$ cat config.mk
export PLATFORM = asap7
export DESIGN_NAME = fetch_sequencer
export DESIGN_NICKNAME = d
export VERILOG_FILES = /design/src/rtl/fetch_sequencer.sv
export SDC_FILE = /design/constraint.sdc
export NUM_CORES = 1
export LEC_CHECK = 0
export BUFFER_PORTS_ARGS = -buffer_cell BUFx2_ASAP7_75t_R
export CAP_MARGIN = 30
export CORE_MARGIN = 1.2
export CORE_UTILIZATION = 50
export CORNER = TC
export DETAILED_ROUTE_END_ITERATION = 7
export PLACE_DENSITY = 0.8
export SYNTH_ARGS = -nofsm -noshare
export SYNTH_HDL_FRONTEND = slang
export SYNTH_SLANG_ARGS = --single-unit
$ cat constraint.sdc
# times in ps, capacitances in fF
create_clock -name clk -period 303 [get_ports clk]
set_clock_uncertainty 20 [all_clocks]
set_input_delay 30.3 -clock clk [delete_from_list [all_inputs] [get_ports clk]]
set_output_delay 30.3 -clock clk [all_outputs]
set_load 2 [all_outputs]
$ cat src/rtl/fetch_sequencer.sv
// Front-end fetch controller: owns the PC, issues code-memory reads and hands
// fetched instructions to the delay stage over a valid/ready handshake.
module fetch_sequencer #(
  parameter int unsigned PC_WIDTH    = 8,
  parameter int unsigned INSTR_WIDTH = 8,
  parameter int unsigned COUNT_WIDTH = 6
) (
  input  logic                   clk,
  input  logic                   rst_n,
  input  logic                   start,
  input  logic                   halt,
  input  logic                   branch_mispredict,
  input  logic [PC_WIDTH-1:0]    branch_target,
  output logic                   rd_en,
  output logic [PC_WIDTH-1:0]    rd_addr,
  input  logic [INSTR_WIDTH-1:0] mem_rdata,
  output logic [INSTR_WIDTH-1:0] instr_out,
  output logic                   vld,
  input  logic                   next_rdy,
  output logic                   PC_en,
  output logic [COUNT_WIDTH-1:0] icount,
  output logic                   busy
);

  localparam logic [1:0] S_IDLE   = 2'd0;
  localparam logic [1:0] S_FETCH  = 2'd1;
  localparam logic [1:0] S_DRAIN  = 2'd2;
  localparam logic [1:0] S_HALTED = 2'd3;

  localparam logic [COUNT_WIDTH-1:0] CNT_MAX = '1;

  logic [1:0]             state_q, state_d;
  logic [PC_WIDTH-1:0]    pc_q, pc_d;
  logic                   pending_q, pending_d;
  logic [COUNT_WIDTH-1:0] icount_q, icount_d;
  logic                   handshake;
  logic [COUNT_WIDTH-1:0] icount_inc;

  // State and datapath registers
  always_ff @(posedge clk or negedge rst_n) begin
    if (!rst_n) begin
      state_q   <= S_IDLE;
      pc_q      <= '0;
      pending_q <= 1'b0;
      icount_q  <= '0;
    end else begin
      state_q   <= state_d;
      pc_q      <= pc_d;
      pending_q <= pending_d;
      icount_q  <= icount_d;
    end
  end

  assign handshake  = pending_q && next_rdy;
  assign icount_inc = (icount_q == CNT_MAX) ? icount_q : icount_q + COUNT_WIDTH'(1);

  // Next-state, issue and handshake decode
  always_comb begin
    state_d   = state_q;
    pc_d      = pc_q;
    pending_d = pending_q;
    icount_d  = icount_q;
    rd_en     = 1'b0;
    PC_en     = 1'b0;
    case (state_q)
      S_IDLE, S_HALTED: begin
        if (start) begin
          state_d   = S_FETCH;
          pc_d      = '0;
          pending_d = 1'b0;
          icount_d  = '0;
        end
      end
      S_FETCH: begin
        if (branch_mispredict) begin
          pc_d      = branch_target;
          pending_d = 1'b0;
          icount_d  = '0;
        end else if (halt) begin
          // An instruction accepted in the halt cycle leaves nothing to drain
          if (handshake || !pending_q) begin
            PC_en     = handshake;
            pending_d = 1'b0;
            icount_d  = '0;
            state_d   = S_HALTED;
          end else begin
            icount_d = icount_inc;
            state_d  = S_DRAIN;
          end
        end else if (!pending_q || next_rdy) begin
          rd_en     = 1'b1;
          PC_en     = handshake;
          pc_d      = pc_q + PC_WIDTH'(1);
          pending_d = 1'b1;
          icount_d  = '0;
        end else begin
          icount_d = icount_inc;
        end
      end
      S_DRAIN: begin
        if (branch_mispredict) begin
          pc_d      = branch_target;
          pending_d = 1'b0;
          icount_d  = '0;
          state_d   = S_FETCH;
        end else if (handshake) begin
          PC_en     = 1'b1;
          pending_d = 1'b0;
          icount_d  = '0;
          state_d   = S_HALTED;
        end else if (!pending_q) begin
          state_d = S_HALTED;
        end else begin
          icount_d = icount_inc;
        end
      end
      default: state_d = S_IDLE;
    endcase
  end

  assign rd_addr   = pc_q;
  assign vld       = pending_q;
  assign icount    = icount_q;
  assign instr_out = mem_rdata;
  assign busy      = (state_q == S_FETCH) || (state_q == S_DRAIN);

endmodule

[After elaboration in Yosys (flattened, before gate mapping)]
Cells that the tools add are included.
Word-level totals
  register bits: 17
  input bits: 22
  output and inout bits: 26
  word-level logic and storage cells: 75
Cells by class
  add/sub/neg operators: 2
  equality and inequality tests: 15
  multiplexer cells: 43
  reduce and logical (&&, ||, !) cells: 11
Operator list (count)
  6-bit two-way mux: 9
  8-bit two-way mux: 5
  8-bit case mux with 3 select lines: 1
  1-bit two-way mux: 18
  6-bit case mux with 3 select lines: 1
  4-bit inequality test (second input constant): 4
  2-bit two-way mux: 6
  4-bit AND reduction: 3
  3-bit inequality test (second input constant): 3
  8-bit by 1-bit adder with 8-bit output (second input constant): 1
  2-bit inequality test (second input constant): 4
  6-bit by 1-bit adder with 6-bit output (second input constant): 1
  6-bit == test (second input constant): 1
  2-bit case mux with 3 select lines: 1
  2-bit == test (second input constant): 2
  1-bit logical OR: 3
  1-bit case mux with 3 select lines: 1
  2-bit by 1-bit == test with 1-bit output (second input constant): 1
  2-bit logical NOT: 1
  1-bit case mux with 2 select lines: 1
  2-bit AND reduction: 1
  2-bit OR reduction: 1
  1-bit logical AND: 1
  1-bit logical NOT: 1

[Logic depth before layout (Yosys ltp)]
Gate-level depths: netlist (run 1).
  depth in word-level cells: 6
  mapped depth: 7
  mapped depth without buffers: 5

[Least setup slack after synthesis (run 1)]
Ideal clock, no wire load.
  path type: flip-flop to flip-flop
  start point: reg pc_q[0], in the netlist rd_addr[0]
  end point: reg pc_q[7], in the netlist rd_addr[7]
  setup time: 8.7 ps
  arrival time: 244.1 ps
  data required time: 274.3 ps
  setup slack: 30.2 ps
  stages on the path, launching flop included: 5
  buffers on the path: 0
  clock period less this slack: 272.8 ps
  path through: DFFASRHQNx1 OR5x1 OR2x2 OR5x1 AO32x1
Between the ends
  word-level cells in the longest chain between the ends: 5
Ends and longest elaborated chain
  start: declaration: line 33  | logic [PC_WIDTH-1:0] pc_q, pc_d;
  start signal: assignment: line 48  | pc_q <= pc_d;
  8-bit by 1-bit adder with 8-bit output: line 93  | pc_d = pc_q + PC_WIDTH'(1);
  8-bit two-way mux: line 90  | end else if (!pending_q || next_rdy) begin
  8-bit two-way mux: line 79  | end else if (halt) begin
  8-bit two-way mux: line 75  | if (branch_mispredict) begin
  8-bit case mux with 3 select lines: line 65  | case (state_q)
No other way between the ends. The select of a mux whose other input is x is not followed.
A chain may end at the register's enable or synchronous reset.

[Worst setup path after layout (run 1)]
  start point: reg state_q[1]
  end point: reg pc_q[4], in the netlist rd_addr[4]
Between the ends
  word-level cells in the longest chain between the ends: 4
  elaborated cells between the ends (all ways): 11
  those cells by class: eq/ne (7); mux (1); reduce/logical (3)
Ends and longest elaborated chain
  start: declaration: line 32  | logic [1:0] state_q, state_d;
  start signal: assignment: line 47  | state_q <= state_d;
  2-bit == test or 2-bit logical NOT (tied branches): line 65
  2-bit OR reduction: line 65
  2-bit inequality test (no line)
  4-bit AND reduction (no line)
Parallel ways exist; a longest one is shown, timed or not.

==> results of run 1 <==
[power groups by stage]
stage               logic [mW]  clock network [mW]  registers, mW
floorplan               0.0569                   0         0.0714
global placement        0.0811                   0         0.0694
detailed placement      0.0821                   0         0.0698
CTS                     0.0847              0.0347         0.0682
global route            0.0909              0.0369         0.0691
finish                  0.0865              0.0340         0.0682
[logic make-up after synthesis]
family	after synthesis
other	1
buffers and inverters	36
and+or+nand+nor	41
DFF	17
xor gates and xnor gates	1
AOI/OAI and AO/OA	45
[layout make-up]
| type | instances | area share (%) |
|---|---|---|
| Clock buffer | 4 | 1.28 |
| Inverter | 22 | 4.36 |
| Tap cell | 42 | 5.38 |
| Tie cell | 17 | 3.27 |
| Timing Repair Buffer | 55 | 18.3 |
| Multi-Input combinational cell | 87 | 39.1 |
| Sequential cell | 17 | 28.3 |
[state kept, by name (all words and copies together) (netlist names)]
register	count
rd_addr	8
icount	6
state_q	2
vld	1
[stage by stage]
stage               total power, mW  instance area (µm²)
floorplan                     0.128                 18.3
global placement              0.150                 21.3
detailed placement            0.152                 21.3
CTS                           0.188                 22.4
global route                  0.197                 22.8
finish                        0.189                 22.8
[final timing paths]
kind	start	endpoint	slack, ps	cells after the start
worst min register to register	icount[4]	icount[4]	54	2
worst max register to register	state_q[1]	rd_addr[4]	16	5
max in group asynchronous	rst_n	rd_addr[6]	223	4
worst min-delay path	rst_n	icount[4]	14	4
worst max-delay path	state_q[1]	rd_addr[4]	16	5
min in group clk	branch_target[6]	rd_addr[6]	16	4
[layout by cell type (no fill, tap or decap), drive strengths merged, types with 6 or more instances in the layout]
| master | instances |
|---|---|
| BUF | 59 |
| INV | 22 |
| DFFASRHQN | 17 |
| TIEHI | 17 |
| AO21 | 14 |
| OA21 | 11 |
| NOR2 | 10 |
| AO32 | 8 |
| AND4 | 6 |
[worst register-to-register path: stages (launching register included)]
cell,delay (ps)
DFFASRHQNx1,89
AND3x1,58
AOI221x1,31
BUFx3,38
AOI21x1,16
AO21x1,19
[layer usage]
| metal | global-route usage [%] | part of all wire, % | vias to the layer above | wire [µm] |
|---|---|---|---|---|
| M3 | 14.0 | 51 | 111 | 187 |
| M2 | 12.8 | 31 | 792 | 113 |
| M7 | 0 | 0 | - | 0 |
| M6 | 0 | 0 | 0 | 0 |
| M1 | - | - | 591 | - |
| M4 | 2.84 | 12 | 35 | 45 |
| M5 | 2.95 | 6.2 | 0 | 23 |
[timing repair]
| action | in CTS | in global routing |
|---|---|---|
| hold buffers | 11 | 2 |
| endpoints found under the hold margin | 25 | 2 |
| setup endpoints to repair | 0 | 1 |
| setup buffers | 0 | 2 |
==> results.json, run 1 <==
{
  "p_int_mw": 0.113,
  "max_clock_freq_ghz": 3.49,
  "place_ws_ps": 23.4,
  "fp-row-count": 21,
  "status": "finished, final reports clean",
  "synth_area_per_cell_um2": 0.124,
  "initial_core_util_pct": 53.1,
  "grt_pass1_vias": 1459,
  "synth-async-reset-ratio_pct": 100,
  "synthTopCellsByCount": "INVx1, DFFASRHQNx1, AO21x1",
  "cts_tree": "done",
  "slew_headroom_pct": 75.6,
  "vias": 1529,
  "seq_power_share_pct": 36.1,
  "clkPwrFrac_pct": 18.0,
  "power.switching_mw": 0.0757,
  "synth_cell_types": 26,
  "power_density_nw_per_um2": 8290,
  "cp_slowest_cell": "DFFASRHQNx1",
  "htreeDepth": 1,
  "layout.cells.non_filler": 244,
  "hp-class": "in -> async",
  "via_per_inst": 6.27,
  "grt_first_pass_wirelength_um": 599,
  "yosys.area.top_type_share_pct": 36.7,
  "multi_input_area_um2": 8.89,
  "cts_buffers": 3,
  "gr-total-overflow": 0,
  "synth.area.top_cells": "DFFASRHQNx1, AO21x1, OA21x2, AO32x1, INVx1",
  "p_leak_nw": 17.2,
  "seqCellArea_um2": 6.44,
  "fin_crit_sh_pct": 94.7,
  "fin_hold_ws_ps": 13.6,
  "area_growth_pct": 29.7,
  "worst_slack_ps": 16.1,
  "synth_xor_area_share_pct": 0.914,
  "antenna_left": 0,
  "critical_path_class": "reg -> reg",
  "coreArea_um2": 33.1,
  "wirelength_um": 370,
  "slew_viol_final": 0,
  "yosys.area_share.simple_pct": 21.8,
  "ys_dominant_reg_cell": "DFFASRHQNx1",
  "yosysSeqAreaShare_pct": 36.7,
  "cts_buffer_depth": 2,
  "io_buffers": 31,
  "ctsResizeCount": 0,
  "crit_fanout": 13,
  "synth_compound_area_share_pct": 28.0,
  "tightest_slew_ps": 78.2,
  "startpoint_type": "flip-flop",
  "die_w_um": 8.33,
  "dp_hpwl_um": 294,
  "endpoint_kind": "flip-flop",
  "fp.dieH_um": 8.33,
  "clk_latency_ps": 44,
  "drt-initial-drc-count": 45,
  "dp.cells": 225,
  "cts_sinks": 17,
  "fin_setup_tns_ps": 0,
  "cts.clk_slew.worst_paths_ps": 30,
  "io_pins": 48,
  "diodes": 0,
  "worstPathArrival_ps": 295,
  "grt_start_max_net_pins": 18,
  "drc": 0,
  "drive_gt1_share_pct": 42.1,
  "fin_nets": 225,
  "worstPathCellList": "AND3x1 -> AOI221x1 -> BUFx3 -> AOI21x1 -> AO21x1",
  "root_buffer": "BUFx2",
  "ys_ff_latch": 17,
  "synth_fa_ha_area_share_pct": 0,
  "worst_ir_drop_vdd_mv": 5.03,
  "grt_setup_unrepaired": "false",
  "yosys_warnings": 1,
  "yosysTopAreaCell": "DFFASRHQNx1",
  "cp_data_required_time_ps": 311,
  "synth_area_um2": 17.6,
  "cap_viol_max_count": 0,
  "fin_crit_ps": 287,
  "grt_use_total_pct": 6.66,
  "wl_per_cell_um": 1.52,
  "fillCellCount": 179,
  "critPathMaxStageDelay_ps": 89,
  "firstDrtPassIters": 2,
  "synth_comb_area_leader": "compound AO/OA/AOI/OAI gates",
  "cp_top_family": "flip-flops",
  "gp_congestion": 0.486,
  "path_buf_inv": 1,
  "p_sw_share_pct": 40.1,
  "combPwrFrac_pct": 45.8,
  "fin_util_pct": 68.8,
  "synthCells": 141,
  "yosysMostFrequentCell": "INVx1",
  "setup_viol": 0,
  "dieArea_um2": 69.3,
  "final_hold_viol_count": 0
}
Note: power is estimated with default switching activity, not from simulation.
==> inputs of run 2 (changes only) <==
--- a/config.mk
+++ b/config.mk
@@ -7,9 +7,11 @@
 export LEC_CHECK = 0
 export BUFFER_PORTS_ARGS = -buffer_cell BUFx2_ASAP7_75t_R
 export CAP_MARGIN = 30
+export CORE_ASPECT_RATIO = 0.7
 export CORE_MARGIN = 1.2
 export CORE_UTILIZATION = 50
 export CORNER = TC
+export CTS_BUF_LIST = BUFx8_ASAP7_75t_R
 export DETAILED_ROUTE_END_ITERATION = 7
 export PLACE_DENSITY = 0.8
 export SYNTH_ARGS = -nofsm -noshare
==> run 2 against run 1 <==
Net effect:
- total power increased by 11%
- first-iteration DRC count decreased by 18%
- count of clock-buffer cells in the layout is 1 lower
- sequential share of layout area up 0.98 points
- sequential power about the same
- maximum frequency shrank 0.39%
- clock power is 66% higher
- combinational power down 2.4%
- utilization down 0.55 points
- hold slack worse by 9.8 ps
- largest cell class unchanged
- highest routed layer unchanged
==> results.json, run 2 (synthesized netlist as in run 1, its figures left out) <==
{
  "layout_commonest_cell": "BUFx2",
  "slew_headroom_pct": 76.7,
  "layout_common_cells": "BUFx2, INVx1, DFFASRHQNx1, TIEHIx1, AO21x1",
  "cts_tree": "done",
  "setup_viol": 0,
  "grt_first_pass_wirelength_um": 612,
  "postCtsSetupRepairBufs": 0,
  "area_growth_pct": 25.3,
  "worst_slack_ps": 15.0,
  "firstDrtPassIters": 2,
  "status": "finished, final reports clean",
  "p_sw_share_pct": 37.0,
  "worstPathCellList": "BUFx3 -> XOR2x2 -> AND4x1 -> BUFx2",
  "fin_setup_tns_ps": 0,
  "gp_congestion": 0.555,
  "grt_start_max_net_pins": 18,
  "drt-initial-drc-count": 37,
  "clkPwrFrac_pct": 27.0,
  "wl_per_cell_um": 1.68,
  "grt_setup_unrepaired": "false",
  "fp.dieH_um": 7.36,
  "hp-class": "in -> async",
  "crit_fanout": 5,
  "dieArea_um2": 69.8,
  "fin_hold_ws_ps": 3.73,
  "root_buffer": "BUFx8",
  "max_clock_freq_ghz": 3.47,
  "antenna_left": 0,
  "seq_power_share_pct": 32.7,
  "vias": 1534,
  "htreeDepth": 1,
  "layout.cells.non_filler": 225,
  "final_hold_viol_count": 0,
  "combPwrFrac_pct": 40.3,
  "placed_area_um2": 21.2,
  "grt_use_total_pct": 6.86,
  "diodes": 0,
  "cp_data_required_time_ps": 253,
  "power_mw": 0.209,
  "fin_util_pct": 68.3,
  "cts_buffer_depth": 2,
  "power_density_nw_per_um2": 9510,
  "dp.cells": 218,
  "wirelength_um": 377,
  "worstPathArrival_ps": 238,
  "largest_register_ffs": 8,
  "fp-row-count": 17,
  "via_per_inst": 6.82,
  "cts_buffers": 3,
  "coreArea_um2": 32.2,
  "startpoint_type": "flip-flop",
  "tightest_slew_ps": 74.5,
  "die_w_um": 9.48,
  "clk_latency_ps": 44,
  "dp_hpwl_um": 302,
  "initial_core_util_pct": 54.5,
  "p_leak_nw": 17.0,
  "fin_crit_sh_pct": 95.1,
  "grt_pass1_vias": 1402,
  "fin_nets": 214,
  "io_buffers": 31,
  "postLayoutCellArea_um2": 22.0,
  "power.switching_mw": 0.0773,
  "cp_slowest_cell": "DFFASRHQNx1",
  "place_ws_ps": 15.0,
  "drc": 0,
  "gr-total-overflow": 0,
  "endpoint_kind": "output port",
  "slew_viol_final": 0,
  "fin_crit_ps": 288,
  "worst_ir_drop_vdd_mv": 3.39,
  "cts_sinks": 17,
  "cap_viol_max_count": 0,
  "critPathMaxStageDelay_ps": 73,
  "cts.clk_slew.worst_paths_ps": 15,
  "p_int_mw": 0.132,
  "drive_gt1_share_pct": 38.7,
  "io_pins": 48,
  "critical_path_class": "reg -> out"
}
run 2: what timing repair did:
| action | CTS | global route |
|---|---|---|
| endpoints found under the hold margin | 18 | 0 |
| endpoints found under the setup margin | 0 | 3 |
| resized for setup | 0 | 1 |
| hold buffers | 3 | 0 |
run 2: worst max-delay path, delay by kind of cell, from the launching register on:
kind | cells | cell delay, ps
DFF | 1 | 73
buffers and inverters | 2 | 54
xor gates and xnor gates | 1 | 35
and+or+nand+nor | 1 | 30
run 2: cell type report:
class                      instances  area [µm²]
fill                             175        10.2
multi-input combinational         87        8.91
sequential                        17        6.44
timing repair buffer              44        3.35
inverter                          22       0.991
tap                               34       0.991
tie                               17       0.744
clock buffer                       3       0.525
clock inverter                     1      0.0437
run 2: worst paths after layout:
| kind | start | to | slack [ps] | cells after the start |
|---|---|---|---|---|
| min | rst_n | rd_addr[4] | 4 | 3 |
| min reg2reg | icount[4] | icount[4] | 57 | 2 |
| max in group asynchronous | rst_n | rd_addr[6] | 240 | 3 |
| max reg2reg | state_q[0] | icount[2] | 19 | 6 |
| min in group clk | branch_target[6] | rd_addr[6] | 4 | 3 |
| max | state_q[1] | PC_en | 15 | 4 |
run 2: metal layers:
layer | track usage (%) | routed length, µm
M5 | 2.32 | 20
M2 | 14.9 | 139
M4 | 2.90 | 43
M7 | 0 | 0
M3 | 13.4 | 173
M6 | 0 | 0
run 2: power by group through the flow:
stage	Clock (mW)	Sequential (mW)	Combinational, mW
6_report	0.0565	0.0683	0.0844
5_1_grt	0.0592	0.0691	0.0886
4_1_cts	0.0568	0.0683	0.0842
3_5_place_dp	0	0.0693	0.0833
3_3_place_gp	0	0.0691	0.0822
2_1_floorplan	0	0.0714	0.0569
